===== config.mk =====
export PLATFORM = ihp-sg13g2
export DESIGN_NAME = hot_page_mig_dispatcher_flat
export DESIGN_NICKNAME = d
export VERILOG_FILES = /design/src/rtl/hot_page_mig_dispatcher_pkg.sv /design/src/rtl/hot_page_mig_dispatcher_if.sv /design/src/rtl/hot_page_mig_dispatcher_grp_fifo.sv /design/src/rtl/hot_page_mig_dispatcher.sv /design/src/flat_wrapper.sv
export SDC_FILE = /design/constraint.sdc
export NUM_CORES = 2
export LEC_CHECK = 0
export BUFFER_PORTS_ARGS = -buffer_cell sg13g2_buf_4
export CAP_MARGIN = 5
export CORE_ASPECT_RATIO = 1.75
export CORE_UTILIZATION = 60
export CTS_BUF_LIST = sg13g2_buf_8
export DETAILED_ROUTE_END_ITERATION = 8
export MAX_ROUTING_LAYER = Metal4
export PLACE_DENSITY = 0.85
export SYNTH_ARGS = -nofsm -noshare
export SYNTH_HDL_FRONTEND = slang
export SYNTH_HIERARCHICAL = 1
export SYNTH_SLANG_ARGS = --single-unit

===== constraint.sdc =====
create_clock -name axi4_mm_clk -period 9.3 [get_ports axi4_mm_clk]
set_input_delay 1.86 -clock axi4_mm_clk [delete_from_list [all_inputs] [get_ports axi4_mm_clk]]
set_output_delay 1.86 -clock axi4_mm_clk [all_outputs]
set_load 0.03 [all_outputs]

===== src/rtl/hot_page_mig_dispatcher_pkg.sv =====
// hot_page_pkg: shared types for the hot-page migration dispatcher.
//   MIG_GRP_SIZE_DEF : default pairs per fetched group (both channels together)
//   pair_t           : one source/destination page pair (src in the upper 64 bits)
//   disp_state_t     : dispatcher FSM encoding
//   pair_is_null     : a pair with either address zero carries no copy
package hot_page_pkg;

   localparam int MIG_GRP_SIZE_DEF = 16;

   typedef struct packed {
      logic [63:0] src;
      logic [63:0] dst;
   } pair_t;

   typedef enum logic [1:0] {
      ST_IDLE  = 2'd0,
      ST_SCAN  = 2'd1,
      ST_ISSUE = 2'd2
   } disp_state_t;

   function automatic logic pair_is_null(input pair_t p);
      return (p.src == 64'd0) || (p.dst == 64'd0);
   endfunction

endpackage


===== src/rtl/hot_page_mig_dispatcher_if.sv =====
// hot_page_mig_dispatcher_if: group-capture and copy-request bus of one channel.
//   new_addr_available/src_addr/dst_addr : group strobe and N_PAIRS address pairs
//   mig_req_valid/ready/src/dst          : copy request handshake
//   mig_cmpl_valid                       : one-cycle copy completion strobe
//   modport master : the dispatcher; modport slave : fetcher / copy engine side
interface hot_page_mig_dispatcher_if #(
   parameter int N_PAIRS = 8
);
   logic                     new_addr_available;
   logic [N_PAIRS-1:0][63:0] src_addr;
   logic [N_PAIRS-1:0][63:0] dst_addr;
   logic                     mig_req_valid;
   logic                     mig_req_ready;
   logic [63:0]              mig_req_src;
   logic [63:0]              mig_req_dst;
   logic                     mig_cmpl_valid;

   modport master (
      input  new_addr_available, src_addr, dst_addr, mig_req_ready, mig_cmpl_valid,
      output mig_req_valid, mig_req_src, mig_req_dst
   );

   modport slave (
      output new_addr_available, src_addr, dst_addr, mig_req_ready, mig_cmpl_valid,
      input  mig_req_valid, mig_req_src, mig_req_dst
   );
endinterface


===== src/rtl/hot_page_mig_dispatcher_grp_fifo.sv =====
// hot_page_grp_fifo: GRP_DEPTH-entry buffer of whole address groups.
//   i_clk/i_rst_n        : clock, async active-low reset
//   i_push, i_wr_src/dst : write one full group into the tail slot (caller qualifies)
//   i_pop                : retire the head group
//   i_rd_idx, o_rd_pair  : combinational read of one pair of the head group
//   o_full/o_empty/o_count : occupancy status
module hot_page_grp_fifo
   import hot_page_pkg::*;
#(
   parameter int N_PAIRS   = 8,
   parameter int GRP_DEPTH = 2,
   parameter int IDX_W     = 3,
   parameter int CNT_W     = $clog2(GRP_DEPTH) + 1
) (
   input  logic                     i_clk,
   input  logic                     i_rst_n,
   input  logic                     i_push,
   input  logic [N_PAIRS-1:0][63:0] i_wr_src,
   input  logic [N_PAIRS-1:0][63:0] i_wr_dst,
   input  logic                     i_pop,
   input  logic [IDX_W-1:0]         i_rd_idx,
   output pair_t                    o_rd_pair,
   output logic                     o_full,
   output logic                     o_empty,
   output logic [CNT_W-1:0]         o_count
);
   localparam int PTR_W = (GRP_DEPTH > 1) ? $clog2(GRP_DEPTH) : 1;

   pair_t            r_mem [GRP_DEPTH][N_PAIRS];
   logic [PTR_W-1:0] r_wr_ptr;
   logic [PTR_W-1:0] r_rd_ptr;
   logic [CNT_W-1:0] r_count;
   logic             w_empty;
   logic             w_pop;

   // Explicit wrap keeps non-power-of-2 depths in range as well.
   function automatic logic [PTR_W-1:0] ptr_inc(input logic [PTR_W-1:0] p);
      return (p == PTR_W'(GRP_DEPTH - 1)) ? {PTR_W{1'b0}} : p + PTR_W'(1);
   endfunction

   assign w_empty   = (r_count == CNT_W'(0));
   assign w_pop     = i_pop && !w_empty;
   assign o_empty   = w_empty;
   assign o_full    = (r_count == CNT_W'(GRP_DEPTH));
   assign o_count   = r_count;
   assign o_rd_pair = r_mem[r_rd_ptr][i_rd_idx];

   // Group data array: the whole group lands in the tail slot in one cycle.
   always_ff @(posedge i_clk) begin
      if (i_push) begin
         for (int i = 0; i < N_PAIRS; i++) begin
            r_mem[r_wr_ptr][i] <= {i_wr_src[i], i_wr_dst[i]};
         end
      end
   end

   // Pointers and occupancy; push and pop may coincide.
   always_ff @(posedge i_clk or negedge i_rst_n) begin
      if (!i_rst_n) begin
         r_wr_ptr <= {PTR_W{1'b0}};
         r_rd_ptr <= {PTR_W{1'b0}};
         r_count  <= {CNT_W{1'b0}};
      end else begin
         if (i_push) r_wr_ptr <= ptr_inc(r_wr_ptr);
         if (w_pop)  r_rd_ptr <= ptr_inc(r_rd_ptr);
         r_count <= r_count + CNT_W'(i_push) - CNT_W'(w_pop);
      end
   end
endmodule


===== src/rtl/hot_page_mig_dispatcher.sv =====
// hot_page_mig_dispatcher: buffers address groups of one channel and issues
// non-null page pairs as copy requests, bounded by MAX_OUTSTANDING.
//   axi4_mm_clk / axi4_mm_rst_n : clock, async active-low reset
//   bus (master)                : group capture, copy request, completion
//   mig_done_cnt                : completed copies since reset (wraps)
//   grp_drop_cnt                : groups dropped on a full buffer (saturates)
//   cmpl_err                    : sticky, completion seen with nothing outstanding
//   busy                        : buffer non-empty or copies outstanding
module hot_page_mig_dispatcher
   import hot_page_pkg::*;
#(
   parameter int MIG_GRP_SIZE    = MIG_GRP_SIZE_DEF,
   parameter int GRP_DEPTH       = 2,
   parameter int MAX_OUTSTANDING = 4
) (
   input  logic                    axi4_mm_clk,
   input  logic                    axi4_mm_rst_n,
   hot_page_mig_dispatcher_if.master bus,
   output logic [63:0]             mig_done_cnt,
   output logic [31:0]             grp_drop_cnt,
   output logic                    cmpl_err,
   output logic                    busy
);
   localparam int N_PAIRS = MIG_GRP_SIZE / 2;
   localparam int IDX_W   = (N_PAIRS > 1) ? $clog2(N_PAIRS) : 1;
   localparam int CNT_W   = $clog2(GRP_DEPTH) + 1;
   localparam int OUT_W   = $clog2(MAX_OUTSTANDING + 1);

   disp_state_t      r_state;
   logic [IDX_W-1:0] r_idx;
   logic [OUT_W-1:0] r_outstanding;
   logic             r_req_valid;
   logic [63:0]      r_req_src;
   logic [63:0]      r_req_dst;
   logic [63:0]      r_done_cnt;
   logic [31:0]      r_drop_cnt;
   logic             r_cmpl_err;

   pair_t            w_head;
   logic             w_full;
   logic             w_empty;
   logic [CNT_W-1:0] w_count;
   logic             w_push;
   logic             w_drop;
   logic             w_null;
   logic             w_last;
   logic             w_issue;
   logic             w_pop;
   logic             w_more;
   logic             w_cmpl_ok;

   // A full buffer still accepts when its head retires in the same cycle.
   assign w_push    = bus.new_addr_available && (!w_full || w_pop);
   assign w_drop    = bus.new_addr_available && !w_push;
   assign w_null    = pair_is_null(w_head);
   assign w_last    = (r_idx == IDX_W'(N_PAIRS - 1));
   assign w_issue   = (r_state == ST_ISSUE) && r_req_valid && bus.mig_req_ready;
   assign w_pop     = w_last && (w_issue || ((r_state == ST_SCAN) && w_null));
   assign w_more    = (w_count > CNT_W'(1)) || w_push;
   // A same-cycle issue supplies the credit a completion retires.
   assign w_cmpl_ok = bus.mig_cmpl_valid && ((r_outstanding != OUT_W'(0)) || w_issue);

   hot_page_grp_fifo #(
      .N_PAIRS   (N_PAIRS),
      .GRP_DEPTH (GRP_DEPTH),
      .IDX_W     (IDX_W),
      .CNT_W     (CNT_W)
   ) u_grp_fifo (
      .i_clk     (axi4_mm_clk),
      .i_rst_n   (axi4_mm_rst_n),
      .i_push    (w_push),
      .i_wr_src  (bus.src_addr),
      .i_wr_dst  (bus.dst_addr),
      .i_pop     (w_pop),
      .i_rd_idx  (r_idx),
      .o_rd_pair (w_head),
      .o_full    (w_full),
      .o_empty   (w_empty),
      .o_count   (w_count)
   );

   // Dispatcher FSM with registered request outputs.
   always_ff @(posedge axi4_mm_clk or negedge axi4_mm_rst_n) begin
      if (!axi4_mm_rst_n) begin
         r_state     <= ST_IDLE;
         r_idx       <= {IDX_W{1'b0}};
         r_req_valid <= 1'b0;
         r_req_src   <= 64'd0;
         r_req_dst   <= 64'd0;
      end else begin
         case (r_state)
            ST_IDLE: begin
               r_idx <= {IDX_W{1'b0}};
               if (!w_empty) r_state <= ST_SCAN;
            end
            ST_SCAN: begin
               if (w_null) begin
                  if (w_last) begin
                     r_idx   <= {IDX_W{1'b0}};
                     r_state <= w_more ? ST_SCAN : ST_IDLE;
                  end else begin
                     r_idx <= r_idx + IDX_W'(1);
                  end
               end else if (r_outstanding < OUT_W'(MAX_OUTSTANDING)) begin
                  r_state     <= ST_ISSUE;
                  r_req_valid <= 1'b1;
                  r_req_src   <= w_head.src;
                  r_req_dst   <= w_head.dst;
               end
            end
            ST_ISSUE: begin
               if (w_issue) begin
                  r_req_valid <= 1'b0;
                  if (w_last) begin
                     r_idx   <= {IDX_W{1'b0}};
                     r_state <= w_more ? ST_SCAN : ST_IDLE;
                  end else begin
                     r_idx   <= r_idx + IDX_W'(1);
                     r_state <= ST_SCAN;
                  end
               end
            end
            default: begin
               r_state     <= ST_IDLE;
               r_idx       <= {IDX_W{1'b0}};
               r_req_valid <= 1'b0;
            end
         endcase
      end
   end

   // Outstanding credit, completion count, error flag and drop count.
   always_ff @(posedge axi4_mm_clk or negedge axi4_mm_rst_n) begin
      if (!axi4_mm_rst_n) begin
         r_outstanding <= {OUT_W{1'b0}};
         r_done_cnt    <= 64'd0;
         r_cmpl_err    <= 1'b0;
         r_drop_cnt    <= 32'd0;
      end else begin
         case ({w_issue, w_cmpl_ok})
            2'b10:   r_outstanding <= r_outstanding + OUT_W'(1);
            2'b01:   r_outstanding <= r_outstanding - OUT_W'(1);
            default: r_outstanding <= r_outstanding;
         endcase
         if (w_cmpl_ok) r_done_cnt <= r_done_cnt + 64'd1;
         if (bus.mig_cmpl_valid && !w_cmpl_ok) r_cmpl_err <= 1'b1;
         if (w_drop && (r_drop_cnt != 32'hFFFF_FFFF)) r_drop_cnt <= r_drop_cnt + 32'd1;
      end
   end

   assign bus.mig_req_valid = r_req_valid;
   assign bus.mig_req_src   = r_req_src;
   assign bus.mig_req_dst   = r_req_dst;
   assign mig_done_cnt      = r_done_cnt;
   assign grp_drop_cnt      = r_drop_cnt;
   assign cmpl_err          = r_cmpl_err;
   assign busy              = !w_empty || (r_outstanding != OUT_W'(0));
endmodule


===== src/flat_wrapper.sv =====
// flat-port wrapper written by rule: the top's interface ports become plain ports
module hot_page_mig_dispatcher_flat import hot_page_pkg::*;
#(
   parameter int MIG_GRP_SIZE    = MIG_GRP_SIZE_DEF,
   parameter int GRP_DEPTH       = 2,
   parameter int MAX_OUTSTANDING = 4
)
  (axi4_mm_clk, axi4_mm_rst_n, mig_done_cnt, grp_drop_cnt, cmpl_err, busy, bus_new_addr_available, bus_src_addr, bus_dst_addr, bus_mig_req_ready, bus_mig_cmpl_valid, bus_mig_req_valid, bus_mig_req_src, bus_mig_req_dst);
  hot_page_mig_dispatcher_if #(.N_PAIRS((8))) bus_i ();
  input  logic axi4_mm_clk;
  input  logic axi4_mm_rst_n;
  output logic [63:0] mig_done_cnt;
  output logic [31:0] grp_drop_cnt;
  output logic cmpl_err;
  output logic busy;
  input wire logic [$bits(bus_i.new_addr_available)-1:0] bus_new_addr_available;
  input wire logic [$bits(bus_i.src_addr)-1:0] bus_src_addr;
  input wire logic [$bits(bus_i.dst_addr)-1:0] bus_dst_addr;
  input wire logic [$bits(bus_i.mig_req_ready)-1:0] bus_mig_req_ready;
  input wire logic [$bits(bus_i.mig_cmpl_valid)-1:0] bus_mig_cmpl_valid;
  output wire logic [$bits(bus_i.mig_req_valid)-1:0] bus_mig_req_valid;
  output wire logic [$bits(bus_i.mig_req_src)-1:0] bus_mig_req_src;
  output wire logic [$bits(bus_i.mig_req_dst)-1:0] bus_mig_req_dst;
  assign bus_i.new_addr_available = bus_new_addr_available;
  assign bus_i.src_addr = bus_src_addr;
  assign bus_i.dst_addr = bus_dst_addr;
  assign bus_i.mig_req_ready = bus_mig_req_ready;
  assign bus_i.mig_cmpl_valid = bus_mig_cmpl_valid;
  assign bus_mig_req_valid = bus_i.mig_req_valid;
  assign bus_mig_req_src = bus_i.mig_req_src;
  assign bus_mig_req_dst = bus_i.mig_req_dst;
  hot_page_mig_dispatcher #(.MIG_GRP_SIZE(MIG_GRP_SIZE), .GRP_DEPTH(GRP_DEPTH), .MAX_OUTSTANDING(MAX_OUTSTANDING)) u_core (.axi4_mm_clk(axi4_mm_clk), .axi4_mm_rst_n(axi4_mm_rst_n), .bus(bus_i), .mig_done_cnt(mig_done_cnt), .grp_drop_cnt(grp_drop_cnt), .cmpl_err(cmpl_err), .busy(busy));
endmodule

==> run summary <==
status = completed
multiplexer share of the synthesized area = 0.321
CP endpoint kind = flop
clk_skew = 0.0220 ns
setup TNS = 0 ns
drt drc = 0
Yosys reg bits = 2286
post-synthesis xor/xnor area fraction = 0.00757
Hold Path Stages = 1
Psw = 0.00816 W
drt pass-1 iters = 5
postcts setup bufs = 0
CP top delay family = buffers and inverters
critical path required time = 9.67 ns
tap cells = 0
Worst VDD drop = 4700 uV
total track usage = 0.210
Comb power frac = 0.256
Placement Rows = 196
Initial Util = 0.603
# fillers = 12000
Worst R2R Setup Slack = 2.25 ns
headroom to the max-slew limit = 0.193
Max-cap violations = 0
Syn Inst Count = 6346
slew at the pin with the worst max-slew slack = 2.02 ns
routed wl Metal3 = 190 mm
end of the worst hold path = u_core/grp_drop_cnt[18]
crit path buf inv count = 11
H-tree Lvls = 6
hold path start = u_core/grp_drop_cnt[18]
final setup violation count = 0
simple-gate share of the synthesized area = 0.0219
Hold-fix buffers, CTS = 0
final core occ = 0.726
Worst path max stage delay = 0.73 ns
WS Path Type = flop to flop
antenna violations before repair = 4
most frequent CP cell = buf_1
CTS Buf Count = 359
register area share after synthesis = 0.590
GPL Wtd Cong = 0.820
placed cell count = 9857
Clk pwr share = 0.153
CTS tree = done
Cell Chain, Critical Path = buf_2, buf_1, buf_1, buf_1, buf_1, mux4_1, mux4_1, nor4_1, nand4_1, nor4_2, nor2_1, o21ai_1, a21oi_1, nor2_1, nor2b_2, buf_2, buf_1, buf_2, buf_1, buf_1, buf_1, mux2_1
Die Wd = 460 microns
dpl hpwl = 367 mm
worst-skew pair later-pin latency = 0.50 ns
P_int = 0.0286 W
post-route ant nets = 0
Primary FF master, synth = dfrbpq_1
Synth Warn # = 5
clk buf depth = 4
proportion of layout cells with a drive suffix above 1 = 0.166
Layout Nets = 11200
Power Dens Cells = 161 mW/mm^2
Compound-Gate Fraction of Synth Area = 0.0135
# IOs = 1256
R2R cell count = 22
Finished Layout Cells = 10300
Core ar. = 0.315 sq mm
vias in the first global route = 68900
clock sinks = 2286
DIE AREA = 0.359 sq mm
Max Used Layer = Metal4
Leakage = 7250 nW
worst-path fanout max = 8
startpoint types = flop
r2r startpoint = u_core/r_idx[1]
mapped cell area = 0.190 sq mm
initial detailed-routing violation count = 3863
Switching Fraction = 0.222
sequential power share = 0.591
largest net degree at the start of global routing = 9
via count = 64500
WL final = 443 mm
Yosys cell types = 38
reg2reg end = u_core/u_grp_fifo/r_mem[0][767]
first-pass GRT wire length = 624 mm
wire per inst = 43.2 microns
DRT Metal2 WL = 238 mm
Reg clk slew, reported paths = 0.04 ns
post-cts resize count = 0
Root Buffer = buf_8
final worst path period share = 0.758
crit path DAT = 7.42 ns
Port Buffers = 1255
post-route minimum period = 7.05 ns
FMAX = 142 MHz
max-fanout violation count = 0
RSZ-0062 raised after global routing = false
Area Overhead vs Synth = 20.4%
WL Metal4 = 15.0 mm
global route overflow = 0
syn avg cell area = 29.9 sq um
largest family of logic cells by synthesized area = multiplexers
HP Class = flop to flop
critical path's slowest cell = nor4_1
Final Max Slew Viols = 0
die span in y = 779 microns
vias per cell = 6.29
Fin. Hold Viols = 0
[worst max-delay path by stage]
stage                                                   to         startpoint  depth (start not counted)  slack, ns
after floorplan           u_core/u_grp_fifo/r_mem[0][1000]  bus_mig_req_ready                         15       5.92
after global placement    u_core/u_grp_fifo/r_mem[0][1023]    u_core/r_idx[1]                         24       2.09
after detailed placement   u_core/u_grp_fifo/r_mem[0][767]    u_core/r_idx[1]                         24       2.02
after CTS                  u_core/u_grp_fifo/r_mem[0][767]    u_core/r_idx[1]                         24       1.97
after global routing       u_core/u_grp_fifo/r_mem[0][767]    u_core/r_idx[1]                         24       1.48
final                      u_core/u_grp_fifo/r_mem[0][767]    u_core/r_idx[1]                         22       2.25
[worst register-to-register path, stage delays in order (launching register included)]
cell      delay, ns
dfrbpq_1       0.42
buf_2          0.24
buf_1          0.30
buf_1          0.41
buf_1          0.33
buf_1          0.38
mux4_1         0.35
mux4_1         0.29
nor4_1         0.73
nand4_1        0.31
nor4_2         0.43
nor2_1         0.18
o21ai_1        0.28
a21oi_1        0.13
nor2_1         0.24
nor2b_2        0.32
buf_2          0.23
buf_1          0.25
buf_2          0.22
buf_1          0.23
buf_1          0.22
buf_1          0.23
mux2_1         0.21
[power by group through the flow]
stage / Clock (W) / Combinational, W / Sequential (W)
6_report: 0.00563 / 0.00942 / 0.0218
2_1_floorplan: 0 / 0.00722 / 0.0213
3_3_place_gp: 0 / 0.00907 / 0.0216
5_1_grt: 0.00593 / 0.0100 / 0.0221
3_5_place_dp: 0 / 0.00930 / 0.0218
4_1_cts: 0.00558 / 0.00939 / 0.0217
[registers in the layout, indices dropped and copies added (netlist names)]
signal	cells
u_core/cmpl_err	1
u_core/bus.mig_req_dst	64
u_core/u_grp_fifo/r_rd_ptr	1
u_core/grp_drop_cnt	32
u_core/u_grp_fifo/r_wr_ptr	1
u_core/u_grp_fifo/r_mem	2048
u_core/r_idx	3
u_core/u_grp_fifo/o_count	2
u_core/bus.mig_req_valid	1
u_core/bus.mig_req_src	64
u_core/mig_done_cnt	64
u_core/r_state	2
u_core/r_outstanding	3
[layer usage]
| layer | up-vias | track usage |
|---|---|---|
| Metal1 | 31900 | - |
| Metal5 | - | - |
| Metal3 | 1454 | 0.236 |
| Metal2 | 31100 | 0.383 |
| Metal4 | 0 | 0.00751 |
[cells by family (layout without fill, tap and decap cells)]
| group | count (synthesis) | after routing |
|---|---|---|
| AOI/OAI and AO/OA | 261 | 261 |
| xor gates and xnor gates | 99 | 99 |
| buffers and inverters | 490 | 2349 |
| DFF | 2286 | 2286 |
| muxes | 2767 | 2767 |
| other | 1 | 2050 |
| and+or+nand+nor | 442 | 442 |
[stage by stage]
step / hold slack (ns) / power, W / instance area, sq um / setup slack [ns]
floorplan: 0.277 / 0.0285 / 205000 / 5.92
global placement: 0.275 / 0.0307 / 219000 / 2.09
detailed placement: 0.284 / 0.0311 / 219000 / 2.02
CTS: 0.292 / 0.0367 / 229000 / 1.97
global route: 0.301 / 0.0380 / 229000 / 1.48
finish: 0.292 / 0.0368 / 229000 / 2.25
[cell type report]
cell class	count	area (sq um)	area share
multi-input combinational	3569	69100	0.302
timing repair buffer	1926	23200	0.101
clock buffer	393	9270	0.0405
sequential	2286	112000	0.490
clock inverter	2	10.9	0.0000476
antenna	2	10.9	0.0000476
tie	2048	14900	0.0650
inverter	28	178	0.000778
[synth_stat cells (all sizes together), types with 5 or more instances]
cell type	count	share of area
a22oi	21	0.0012
xor2	33	0.0025
nand2	99	0.0038
nand3	45	0.0021
nand4	36	0.0021
buf	462	0.045
a221oi	28	0.0021
mux4	540	0.11
and3	5	0.00033
mux2	2227	0.21
a21oi	72	0.0034
xnor2	66	0.0050
nand2b	70	0.0037
inv	28	0.00094
nor3	23	0.0011
o21ai	138	0.0066
nor2b	19	0.00098
nor4	44	0.0028
nor2	42	0.0017
and4	13	0.00099
and2	41	0.0020
dfrbpq	2286	0.59
[cells in the final DEF (no fill, tap or decap), drive strengths merged, types with 2 or more instances in the layout]
master / synthesis / routed
mux4: 540 / 540
nor2b: 19 / 19
tiehi: 1 / 2048
mux2: 2227 / 2227
a21o: 2 / 2
dfrbpq: 2286 / 2286
antennanp: 0 / 2
a221oi: 28 / 28
and2: 41 / 41
nor3: 23 / 23
xor2: 33 / 33
or3: 3 / 3
inv: 28 / 30
nand2b: 70 / 70
nor4: 44 / 44
nand3: 45 / 45
nand4: 36 / 36
and4: 13 / 13
a22oi: 21 / 21
and3: 5 / 5
xnor2: 66 / 66
nor2: 42 / 42
o21ai: 138 / 138
nand2: 99 / 99
buf: 462 / 2319
a21oi: 72 / 72
(Power assumes the default switching activity.)
